<file path="config.mk">
export PLATFORM = ihp-sg13g2
export DESIGN_NAME = pin_verify_flat
export DESIGN_NICKNAME = d
export VERILOG_FILES = /design/src/rtl/atm_pkg.sv /design/src/rtl/pin_verify_if.sv /design/src/rtl/pin_timer.sv /design/src/rtl/pin_verify.sv /design/src/flat_wrapper.sv
export SDC_FILE = /design/constraint.sdc
export NUM_CORES = 1
export LEC_CHECK = 0
export BUFFER_PORTS_ARGS = -buffer_cell sg13g2_buf_2
export CORE_ASPECT_RATIO = 1.2
export CORE_MARGIN = 24
export CORE_UTILIZATION = 35
export CTS_BUF_LIST = sg13g2_buf_2
export DETAILED_ROUTE_END_ITERATION = 10
export PLACE_DENSITY = 0.64
export SETUP_SLACK_MARGIN = 0.3
export SLEW_MARGIN = 20
export SYNTH_ARGS = -nofsm -noshare
export SYNTH_HDL_FRONTEND = slang
export SYNTH_SLANG_ARGS = --single-unit
</file>
<file path="constraint.sdc">
create_clock -name clk -period 1.4 [get_ports clk]
set_input_delay 0.14 -clock clk [delete_from_list [all_inputs] [get_ports clk]]
set_output_delay 0.14 -clock clk [all_outputs]
set_load 0.02 [all_outputs]
</file>
<file path="src/rtl/atm_pkg.sv">
// Shared types and defaults for the ATM PIN-verification slice.
package atm_pkg;

   typedef enum logic [2:0] {
      IDLE,
      ENTER,
      CHECK,
      GRANTED,
      LOCKED,
      EJECT
   } pin_state_t;

   localparam int unsigned PIN_DIGITS      = 4;
   localparam int unsigned DEF_MAX_TRIES   = 3;
   localparam int unsigned DEF_TIMEOUT_CYC = 1000;

   function automatic logic is_bcd(input logic [3:0] d);
      return d <= 4'd9;
   endfunction

endpackage

</file>
<file path="src/rtl/pin_verify_if.sv">
// Card/keypad/status bundle between the card handler, keypad and the PIN verifier.
interface pin_verify_if #(
   parameter int unsigned PASS_WIDTH = 16
);
   logic                  pass_flag;
   logic [PASS_WIDTH-1:0] password;
   logic                  card_out;
   logic                  session_end;
   logic [3:0]            digit;
   logic                  digit_valid;
   logic                  pin_ok;
   logic                  pin_locked;
   logic                  eject_card;
   logic [1:0]            tries_left;
   logic [2:0]            digit_count;

   modport master (
      output pass_flag, password, card_out, session_end, digit, digit_valid,
      input  pin_ok, pin_locked, eject_card, tries_left, digit_count
   );

   modport slave (
      input  pass_flag, password, card_out, session_end, digit, digit_valid,
      output pin_ok, pin_locked, eject_card, tries_left, digit_count
   );
endinterface

</file>
<file path="src/rtl/pin_timer.sv">
// Saturating idle timer; expired holds once LIMIT-1 cycles have elapsed since clear.
module pin_timer #(
   parameter int unsigned LIMIT = 1000
) (
   input  logic clk,
   input  logic reset_n,
   input  logic clear,
   input  logic enable,
   output logic expired
);
   localparam int unsigned W = (LIMIT > 1) ? $clog2(LIMIT) : 1;
   localparam logic [W-1:0] LAST = W'(LIMIT - 1);

   logic [W-1:0] count;

   always_ff @(posedge clk or negedge reset_n) begin
      if (!reset_n)
         count <= '0;
      else if (clear)
         count <= '0;
      else if (enable && (count != LAST))
         count <= count + W'(1);
   end

   assign expired = (count == LAST);
endmodule

</file>
<file path="src/rtl/pin_verify.sv">
// ATM PIN entry/verification FSM: collects 4 BCD digits, compares, grants, locks or ejects.
module pin_verify
   import atm_pkg::*;
#(
   parameter int unsigned PASS_WIDTH  = 16,
   parameter int unsigned MAX_TRIES   = DEF_MAX_TRIES,
   parameter int unsigned TIMEOUT_CYC = DEF_TIMEOUT_CYC
) (
   input  logic         clk,
   input  logic         reset_n,
   pin_verify_if.slave  bus
);
   pin_state_t            state;
   logic [PASS_WIDTH-1:0] entry;
   logic [PASS_WIDTH-1:0] pin_ref;
   logic                  digit_acc;
   logic                  go_idle;
   logic                  timer_clr;
   logic                  timer_en;
   logic                  timer_exp;

   assign digit_acc = (state == ENTER) && bus.digit_valid && is_bcd(bus.digit) &&
                      (bus.digit_count < 3'(PIN_DIGITS)) && !bus.card_out;
   assign timer_clr = (state != ENTER) || digit_acc;
   assign timer_en  = (state == ENTER);

   pin_timer #(
      .LIMIT (TIMEOUT_CYC)
   ) u_timer (
      .clk     (clk),
      .reset_n (reset_n),
      .clear   (timer_clr),
      .enable  (timer_en),
      .expired (timer_exp)
   );

   // Every exit to IDLE funnels through go_idle so the cleanup is written once.
   always_comb begin
      go_idle = 1'b0;
      unique case (state)
         ENTER, CHECK: go_idle = bus.card_out;
         GRANTED:      go_idle = bus.session_end || bus.card_out;
         LOCKED:       go_idle = bus.card_out;
         EJECT:        go_idle = 1'b1;
         default:      go_idle = 1'b0;
      endcase
   end

   always_ff @(posedge clk or negedge reset_n) begin
      if (!reset_n) begin
         state           <= IDLE;
         entry           <= '0;
         pin_ref         <= '0;
         bus.pin_ok      <= 1'b0;
         bus.pin_locked  <= 1'b0;
         bus.eject_card  <= 1'b0;
         bus.tries_left  <= '0;
         bus.digit_count <= '0;
      end else begin
         bus.eject_card <= 1'b0;
         if (go_idle) begin
            state           <= IDLE;
            entry           <= '0;
            pin_ref         <= '0;
            bus.pin_ok      <= 1'b0;
            bus.pin_locked  <= 1'b0;
            bus.tries_left  <= '0;
            bus.digit_count <= '0;
         end else begin
            unique case (state)
               IDLE: if (bus.pass_flag) begin
                  pin_ref         <= bus.password;
                  entry           <= '0;
                  bus.tries_left  <= 2'(MAX_TRIES);
                  bus.digit_count <= '0;
                  state           <= ENTER;
               end
               ENTER: begin
                  if (bus.digit_count == 3'(PIN_DIGITS)) begin
                     state <= CHECK;
                  end else if (digit_acc) begin
                     entry           <= {entry[PASS_WIDTH-5:0], bus.digit};
                     bus.digit_count <= bus.digit_count + 3'd1;
                  end else if (timer_exp) begin
                     state          <= EJECT;
                     bus.eject_card <= 1'b1;
                  end
               end
               CHECK: begin
                  if (entry == pin_ref) begin
                     bus.pin_ok <= 1'b1;
                     state      <= GRANTED;
                  end else if (bus.tries_left <= 2'd1) begin
                     bus.tries_left <= '0;
                     bus.pin_locked <= 1'b1;
                     state          <= LOCKED;
                  end else begin
                     bus.tries_left  <= bus.tries_left - 2'd1;
                     entry           <= '0;
                     bus.digit_count <= '0;
                     state           <= ENTER;
                  end
               end
               default: ;
            endcase
         end
      end
   end
endmodule

</file>
<file path="src/flat_wrapper.sv">
// flat-port wrapper written by rule: the top's interface ports become plain ports
module pin_verify_flat import atm_pkg::*;
#(
   parameter int unsigned PASS_WIDTH  = 16,
   parameter int unsigned MAX_TRIES   = DEF_MAX_TRIES,
   parameter int unsigned TIMEOUT_CYC = DEF_TIMEOUT_CYC
)
  (clk, reset_n, bus_pass_flag, bus_password, bus_card_out, bus_session_end, bus_digit, bus_digit_valid, bus_pin_ok, bus_pin_locked, bus_eject_card, bus_tries_left, bus_digit_count);
  pin_verify_if #(.PASS_WIDTH(PASS_WIDTH)) bus_i ();
  input  logic clk;
  input  logic reset_n;
  input wire logic [$bits(bus_i.pass_flag)-1:0] bus_pass_flag;
  input wire logic [$bits(bus_i.password)-1:0] bus_password;
  input wire logic [$bits(bus_i.card_out)-1:0] bus_card_out;
  input wire logic [$bits(bus_i.session_end)-1:0] bus_session_end;
  input wire logic [$bits(bus_i.digit)-1:0] bus_digit;
  input wire logic [$bits(bus_i.digit_valid)-1:0] bus_digit_valid;
  output wire logic [$bits(bus_i.pin_ok)-1:0] bus_pin_ok;
  output wire logic [$bits(bus_i.pin_locked)-1:0] bus_pin_locked;
  output wire logic [$bits(bus_i.eject_card)-1:0] bus_eject_card;
  output wire logic [$bits(bus_i.tries_left)-1:0] bus_tries_left;
  output wire logic [$bits(bus_i.digit_count)-1:0] bus_digit_count;
  assign bus_i.pass_flag = bus_pass_flag;
  assign bus_i.password = bus_password;
  assign bus_i.card_out = bus_card_out;
  assign bus_i.session_end = bus_session_end;
  assign bus_i.digit = bus_digit;
  assign bus_i.digit_valid = bus_digit_valid;
  assign bus_pin_ok = bus_i.pin_ok;
  assign bus_pin_locked = bus_i.pin_locked;
  assign bus_eject_card = bus_i.eject_card;
  assign bus_tries_left = bus_i.tries_left;
  assign bus_digit_count = bus_i.digit_count;
  pin_verify #(.PASS_WIDTH(PASS_WIDTH), .MAX_TRIES(MAX_TRIES), .TIMEOUT_CYC(TIMEOUT_CYC)) u_core (.clk(clk), .reset_n(reset_n), .bus(bus_i));
endmodule
</file>
==> results of run 1 <==
## path summary, 6_finish.rpt
| kind | from | slack [ps] | to | cells after the start |
|---|---|---|---|---|
| min in group asynchronous | reset_n | 70 | u_core.pin_ref[13]$_DFFE_PN0P_ | 1 |
| worst min register to register | u_core.bus.pin_locked$_DFFE_PN0P_ | 310 | u_core.bus.pin_locked$_DFFE_PN0P_ | 2 |
| worst max-delay path | u_core.entry[3]$_DFFE_PN0P_ | 100 | u_core.entry[13]$_DFFE_PN0P_ | 7 |
| max in group asynchronous | reset_n | 850 | u_core.pin_ref[0]$_DFFE_PN0P_ | 3 |
| worst min-delay path | bus_password[10] | 30 | u_core.pin_ref[10]$_DFFE_PN0P_ | 3 |
| worst max register to register | u_core.entry[3]$_DFFE_PN0P_ | 100 | u_core.entry[13]$_DFFE_PN0P_ | 7 |
## where the power goes
| part | total (mW) | switching, mW | internal [mW] |
|---|---|---|---|
| clock | 0.491 | 0.315 | 0.175 |
| combinational | 1.53 | 0.695 | 0.835 |
| sequential | 2.88 | 0.230 | 2.65 |
## cells in the mapped netlist, types with 6 or more instances
cell type / instances / area, um^2
a21oi_1: 27 / 245
and2_1: 21 / 191
buf_1: 9 / 65.3
dfrbpq_1: 53 / 2600
inv_1: 9 / 49.0
mux2_1: 16 / 290
nand2_1: 46 / 334
nand2b_1: 6 / 54.4
nand4_1: 7 / 76.2
nor2_1: 18 / 131
nor3_1: 6 / 54.4
o21ai_1: 9 / 81.6
xnor2_1: 18 / 261
## worst max-delay path, stage by stage (launching register included)
cell and delay (ps):
dfrbpq_2 220, xnor2_1 100, nand4_1 160, nor4_2 220
a221oi_1 150, buf_4 120, buf_8 90, mux2_1 130
## flip-flops by register name, indices dropped and copies added (netlist names)
signal,count
u_core.bus.tries_left,2
u_core.bus.digit_count,3
u_core.pin_ref,16
u_core.state,3
u_core.bus.pin_ok,1
u_core.u_timer.count,10
u_core.bus.pin_locked,1
u_core.entry,16
u_core.bus.eject_card,1
## layer usage
| layer | GRT usage [%] | share of wire (%) |
|---|---|---|
| Metal2 | 12.5 | 60 |
| Metal3 | 6.40 | 39 |
| Metal4 | 0 | 1.8 |
| Metal5 | 0 | 0.034 |
## area by class of cell
class / instances / area share (%)
sequential: 53 / 45.4
multi-input combinational: 201 / 36.6
clock buffer: 12 / 1.87
timing repair buffer: 91 / 14.9
clock inverter: 3 / 0.280
inverter: 9 / 0.841
## timing repair
item,in CTS,in global routing
setup buffers,7,15
pin swaps,7,12
endpoints found under the hold margin,0,2
gates resized for setup,22,26
setup endpoints to repair,46,53
hold buffers,0,2
## cells by family after synthesis
family          after synthesis  share of synthesized area [%]
simple gates                121                           21.9
flops                        53                           53.9
compound gates               41                           8.13
mux                          16                           6.02
buf+inv                      21                           3.16
xor+xnor                     23                           6.93
## metrics by stage
| stage | power, mW | hold WS [ps] |
|---|---|---|
| floorplan | 3.75 | 237 |
| global placement | 4.16 | 281 |
| detailed placement | 4.19 | 281 |
| CTS | 4.74 | 16.8 |
| global route | 5.15 | 1.20 |
| finish | 4.90 | 29.1 |
==> impl_metrics.ini, run 1 <==
[status]
outcome = completed

[timing]
fin_worst_skew_ps = 13.2
slew_headroom_pct = 91.3
rsz0062_at_grt = yes
setup_slack_ps = 95.2
maxSlewViolCount = 0
fin_setup_tns_ps = 0
finalHoldViolCount = 0
tightest_slew_ps = 217
post-route-period-util_pct = 93.2
min_period_ps = 1300
setup_viol = 0
clock.fmax_mhz = 766
fanout_violations = 0

[final_layout]
drive_gt1_share_pct = 29.0
layout_commonest_cell = buf_2
multi_input_area_um2 = 2130
fin_nets = 391
regArea_um2 = 2650
final_cell_mix = 50 x buf_2, 44 x nand2_1, 39 x buf_1, 28 x dfrbpq_2, 25 x dfrbpq_1
num_antenna_cells = 0
finish.utilization_pct = 43.6
syn2layout_area_growth_pct = 20.9
stdcell_area_um2 = 5830
fill_cells = 818
final_cells = 369

[clock_tree]
cts_tree = built
clk_pin_slew_ps = 80
cts_buffer_depth = 2
cts_max_level = 3
clkLatencyLatePin_ps = 270
cts_num_sinks = 53
ctsRootBufferMaster = buf_2
cts_buffers = 9

[route]
dr.first_iter.drc_count = 205
postRouteAntennaNets = 0
wl_per_cell_um = 24.3
wl_metal4_um = 160
viasPerCell = 5.78
finalWirelength_mm = 8.95
wl_metal3_mm = 3.45
dr.pass1.iters = 4
wirelength_metal2_mm = 5.33
drc = 0
vias = 2131

[placement]
place_inst = 330
dpl_cell_area_um2 = 5330
place_hpwl_mm = 6.79
place.gp.congestion = 0.484
post-place-ws_ps = 44.1
port_buffers = 33

[yosys]
synth.distinct_cells = 26
syn_inst = 275
yosysWarnings = 1
syn_nets = 301
ys.flop_type = dfrbpq_1
ys_seq_area_share_pct = 53.9
synth_area_um2 = 4820
syn_avg_cell_area_um2 = 17.5
synth_seq_cells = 53

[global_route]
grt_overflow_total = 0
grtUsageTotal_pct = 4.55
grt_max_degree = 9
grt_pass1_wl_mm = 14.0
antenna_found_initial = 0
grt_pass1_vias = 2154

[critical_path]
crit_path_start_kind = flop
crit_type = flop to flop
required_ps = 1550
worstSetupEndpointType = flop
cp_max_fo = 8
cp.arrival_ps = 1460

[floorplanning]
die_area_um2 = 27400
dieHeight_um = 177
die_w_um = 155
taps = 0
core-area_um2 = 13400
start_util_pct = 36.1
placementRows = 33
ios = 34

[power]
power_density_nw_per_um2 = 841
irDropWorstVdd_v = 0.00721
leakage_nw = 497

[hold_path]
worstHoldPathType = primary input to flop

[run]
max_cap_violations = 0
No activity file was read; power rests on OpenSTA's default activity.
==> run 2, diff against run 1 <==
--- a/config.mk
+++ b/config.mk
@@ -9,7 +9,7 @@
 export CORE_ASPECT_RATIO = 1.2
 export CORE_MARGIN = 24
 export CORE_UTILIZATION = 35
-export CTS_BUF_LIST = sg13g2_buf_2
+export CTS_BUF_LIST = sg13g2_buf_8
 export DETAILED_ROUTE_END_ITERATION = 10
 export PLACE_DENSITY = 0.64
 export SETUP_SLACK_MARGIN = 0.3
==> run 2 against run 1 <==
Utilization rose by 0.095 points; sequential share of layout area decreased by 0.22 points; critical path depth unchanged; clock skew decreased by 9.5 ps; non-clock buffer count is 7 lower; worst setup slack better by 6.8 ps; total power up 6.1%; hold slack improved by 100 ps; largest power group unchanged; wire length shrank 2.1%; global-route usage about the same; cell count fell by 1.9%; register-to-register slack barely moved.
==> impl_metrics.ini, run 2 (synthesis results as in run 1) <==
[critical_path]
crit_path_start_kind = flop
worstSetupEndpointType = flop
max_stage_delay_ps = 230
crit_type = flop to flop
cp.arrival_ps = 1360
required_ps = 1460
cp_max_fo = 8
slowest_stage = nor4_2
worstPathCellList = xnor2_1, nand4_1, nor4_2, a221oi_1, buf_4, buf_8, mux2_1
cpLargestDelayFamily = simple AND/OR/NAND/NOR gates
path_buf_inv = 2

[final_layout]
final_cell_mix = 45 x nand2_1, 40 x buf_2, 34 x buf_1, 29 x dfrbpq_1, 25 x a21oi_1
syn2layout_area_growth_pct = 21.1
finish.utilization_pct = 43.7
fill_cells = 814
num_antenna_cells = 0
fin_nets = 384
layout_commonest_cell = nand2_1
stdcell_area_um2 = 5840
drive_gt1_share_pct = 26.8
reg_top3 = u_core.entry: 16 flops, u_core.pin_ref: 16 flops, u_core.u_timer.count: 10 flops
final_cells = 362

[floorplanning]
dieHeight_um = 177
die_w_um = 155
die_area_um2 = 27400
core-area_um2 = 13400
taps = 0
ios = 34
placementRows = 33
start_util_pct = 36.1

[power]
irDropWorstVdd_v = 0.0148
power_density_nw_per_um2 = 891
fin_total_pwr_mw = 5.20
leakage_nw = 498

[status]
outcome = completed

[clock_tree]
cts_max_level = 3
cts_buffers = 9
ctsRootBufferMaster = buf_8
cts_tree = built
cts_buffer_depth = 2
clk_pin_slew_ps = 30
cts_hold_buffers = 0
cts_num_sinks = 53
clkLatencyLatePin_ps = 180

[timing]
fin_setup_tns_ps = 0
fin_worst_skew_ps = 3.62
finalHoldViolCount = 0
slew_headroom_pct = 91.3
clock.fmax_mhz = 770
maxSlewViolCount = 0
setup_viol = 0
min_period_ps = 1300
fanout_violations = 0
rsz0062_at_grt = yes
tightest_slew_ps = 218
post-route-period-util_pct = 92.7

[global_route]
grt_pass1_wl_mm = 14.1
grt_max_degree = 9
antenna_found_initial = 0
grt_pass1_vias = 2162
grt_overflow_total = 0
grtUsageTotal_pct = 4.57

[placement]
port_buffers = 33
place.gp.congestion = 0.484
place_inst = 330
place_hpwl_mm = 6.79
dpl_cell_area_um2 = 5330

[run]
max_cap_violations = 0

[route]
postRouteAntennaNets = 0
viasPerCell = 5.80
finalWirelength_mm = 8.77
vias = 2101
dr.first_iter.drc_count = 170
drc = 0
wl_per_cell_um = 24.2
dr.pass1.iters = 4

[hold_path]
worstHoldPathType = primary input to flop
## run 2: cell types whose count changed in the layout (fill, tap and decap cells not counted), sizes merged
cell	before	now
buf	101	93
dlygate4sd3	2	0
inv	12	15
## run 2: per-layer routing
layer   wire length, um  track usage, %  vias to the layer above
Metal1                -               -                     1137
Metal4              101               0                        0
Metal5                0               0                        -
Metal2             5280            12.7                      942
Metal3             3380            6.36                       22
## run 2: stage by stage
step	setup slack [ps]	hold WS [ps]
floorplan	265	237
global route	25.7	120
detailed placement	44.1	281
finish	102	131
global placement	36.0	281
CTS	98.2	121
## run 2: worst min-delay path: stages
cell,delay (ps)
buf_2,60
nand2_1,30
a21oi_1,50
## run 2: layout make-up
class                      instances  area [um^2]  share of cell area, %
clock buffer                       9          212                   3.64
multi-input combinational        201         2120                   36.4
sequential                        53         2640                   45.2
timing repair buffer              84          782                   13.4
inverter                           9         49.0                  0.839
clock inverter                     6         32.7                  0.559
## run 2: power by group
part | total, mW | switching (mW) | internal [mW]
clock network | 0.851 | 0.364 | 0.486
logic | 1.45 | 0.668 | 0.785
registers | 2.90 | 0.226 | 2.67
## run 2: worst paths after layout
path | start | to | slack [ps] | cells after the start
max | u_core.entry[6]$_DFFE_PN0P_ | u_core.entry[10]$_DFFE_PN0P_ | 100 | 7
min | bus_password[8] | u_core.pin_ref[8]$_DFFE_PN0P_ | 130 | 3
max reg2reg | u_core.entry[6]$_DFFE_PN0P_ | u_core.entry[10]$_DFFE_PN0P_ | 100 | 7
min reg2reg | u_core.bus.pin_locked$_DFFE_PN0P_ | u_core.bus.pin_locked$_DFFE_PN0P_ | 290 | 2
max in group asynchronous | reset_n | u_core.pin_ref[0]$_DFFE_PN0P_ | 750 | 3
min in group asynchronous | reset_n | u_core.pin_ref[13]$_DFFE_PN0P_ | 170 | 1
## run 2: what timing repair did
action | 4_1_cts | 5_1_grt
pin swaps | 7 | 9
endpoints found under the setup margin | 44 | 50
gates resized for setup | 15 | 25
setup buffers | 6 | 11
==> run 3, diff against run 2 <==
--- a/config.mk
+++ b/config.mk
@@ -8,10 +8,10 @@
 export BUFFER_PORTS_ARGS = -buffer_cell sg13g2_buf_2
 export CORE_ASPECT_RATIO = 1.2
 export CORE_MARGIN = 24
-export CORE_UTILIZATION = 35
+export CORE_UTILIZATION = 50
 export CTS_BUF_LIST = sg13g2_buf_8
 export DETAILED_ROUTE_END_ITERATION = 10
-export PLACE_DENSITY = 0.64
+export PLACE_DENSITY = 0.83
 export SETUP_SLACK_MARGIN = 0.3
 export SLEW_MARGIN = 20
 export SYNTH_ARGS = -nofsm -noshare
==> run 3 against run 2 <==
Clock skew is 0.60 ps higher; combinational power decreased by 3%; die area decreased by 22%; clock-buffer cell count unchanged; wire length shrank 0.43%; first-iteration DRC count decreased by 6.5%; hold slack improved by 4.2 ps; cell count fell by 1.4%; clock power increased by 0.5%; utilization grew 19 points; sequential share of layout area up 0.45 points.
==> impl_metrics.ini, run 3 (synthesis results as in run 1) <==
[status]
outcome = completed

[final_layout]
final_cells = 357
finish.utilization_pct = 63.2
final_cell_mix = 46 x nand2_1, 39 x buf_2, 34 x buf_1, 34 x dfrbpq_1, 25 x a21oi_1
syn2layout_area_growth_pct = 19.5
reg_top3 = u_core.entry: 16 flops, u_core.pin_ref: 16 flops, u_core.u_timer.count: 10 flops
num_antenna_cells = 0
fin_nets = 378
drive_gt1_share_pct = 23.8
layout_commonest_cell = nand2_1
stdcell_area_um2 = 5760

[critical_path]
cp_max_fo = 5
max_stage_delay_ps = 210
cp.arrival_ps = 1300
r2r-end = u_core.bus.digit_count[0]$_DFFE_PN0P_
crit_start = u_core.pin_ref[10]$_DFFE_PN0P_
crit_type = flop to flop
worstSetupEndpointType = flop
crit_path_start_kind = flop
r2r_slack_ps = 150
reg2regPathDepth = 7
slowest_stage = dfrbpq_1
cpLargestDelayFamily = simple AND/OR/NAND/NOR gates
path_buf_inv = 1
required_ps = 1450
crit_end = u_core.bus.digit_count[0]$_DFFE_PN0P_
cp.depth = 7
r2r_start = u_core.pin_ref[10]$_DFFE_PN0P_
worstPathCellList = xnor2_1, nand4_1, nor4_2, a221oi_1, buf_2, and2_2, a21o_1

[global_route]
antenna_found_initial = 0
grt_pass1_wl_mm = 13.9
grt_overflow_total = 0
grt_pass1_vias = 2241
grtUsageTotal_pct = 5.70
grt_max_degree = 9

[placement]
post-place-ws_ps = 70.9
dpl_cell_area_um2 = 5290
place_hpwl_mm = 6.62
port_buffers = 33
place_inst = 327
place.gp.congestion = 0.476

[hold_path]
min_from = bus_password[2]
worstHoldPathType = primary input to flop

[floorplanning]
ios = 34
die_area_um2 = 21400
dieHeight_um = 156
die_w_um = 138
core-area_um2 = 9110
placementRows = 27
taps = 0
start_util_pct = 52.9

[timing]
post-route-period-util_pct = 89.3
hold_slack_ps = 135
rsz0062_at_grt = yes
clock.fmax_mhz = 800
fin_worst_skew_ps = 4.22
min_period_ps = 1250
setup_viol = 0
maxSlewViolCount = 0
tightest_slew_ps = 234
fanout_violations = 0
finalHoldViolCount = 0
slew_headroom_pct = 90.7
fin_setup_tns_ps = 0
setup_slack_ps = 150

[power]
power_frac_comb_pct = 27.1
fin_total_pwr_mw = 5.16
swShare_pct = 24.7
clkPwrFrac_pct = 16.6
leakage_nw = 245
p_sw_mw = 1.27
seqPwrFrac_pct = 56.3
p_int_mw = 3.88
irDropWorstVdd_v = 0.00797
power_density_nw_per_um2 = 896

[clock_tree]
cts_hold_buffers = 0
cts_buffers = 9
clkLatencyLatePin_ps = 180
cts_tree = built
cts_max_level = 3
clk_pin_slew_ps = 30
cts_buffer_depth = 2
ctsRootBufferMaster = buf_8
cts_num_sinks = 53

[run]
max_cap_violations = 0

[route]
vias = 2148
dr.first_iter.drc_count = 159
viasPerCell = 6.02
wl_per_cell_um = 24.4
finalWirelength_mm = 8.73
drc = 0
postRouteAntennaNets = 0
dr.pass1.iters = 4
run 3: worst register-to-register path, stage by stage, from the launching register on:
cell	delay (ps)
dfrbpq_1	210
xnor2_1	100
nand4_1	160
nor4_2	180
a221oi_1	130
buf_2	130
and2_2	110
a21o_1	120
run 3: how the worst min path moves through the flow:
stage	slack, ps	to	cells past startpoint
finish	130	u_core.pin_ref[2]$_DFFE_PN0P_	3
global placement	280	u_core.bus.pin_ok$_DFFE_PN0P_	2
global route	120	u_core.pin_ref[9]$_DFFE_PN0P_	3
floorplan	240	u_core.bus.digit_count[0]$_DFFE_PN0P_	0
detailed placement	300	u_core.bus.pin_ok$_DFFE_PN0P_	2
CTS	120	u_core.pin_ref[2]$_DFFE_PN0P_	3
run 3: per-layer routing:
| layer | wire length, um | share of wire, % | track usage, % |
|---|---|---|---|
| Metal3 | 3420 | 39 | 8.09 |
| Metal5 | 0 | 0 | 0 |
| Metal2 | 5100 | 58 | 15.7 |
| Metal4 | 208 | 2.4 | 0 |
run 3: what timing repair did:
action,in CTS,in global routing
gates resized for setup,13,18
pin swaps,8,12
setup endpoints to repair,42,33
setup buffers,7,7
run 3: power groups by stage:
stage               sequential [mW]  clock (mW)  combinational, mW
global route                   2.95       0.920               1.54
detailed placement             2.90           0               1.23
floorplan                      2.84           0              0.909
finish                         2.90       0.855               1.40
CTS                            2.89       0.867               1.34
global placement               2.88           0               1.21
run 3: final cells by class:
type / count / area [um^2]
clock buffer: 9 / 212
clock inverter: 7 / 38.1
fill: 452 / 3350
inverter: 9 / 49.0
multi-input combinational: 201 / 2120
sequential: 53 / 2630
timing repair buffer: 78 / 709
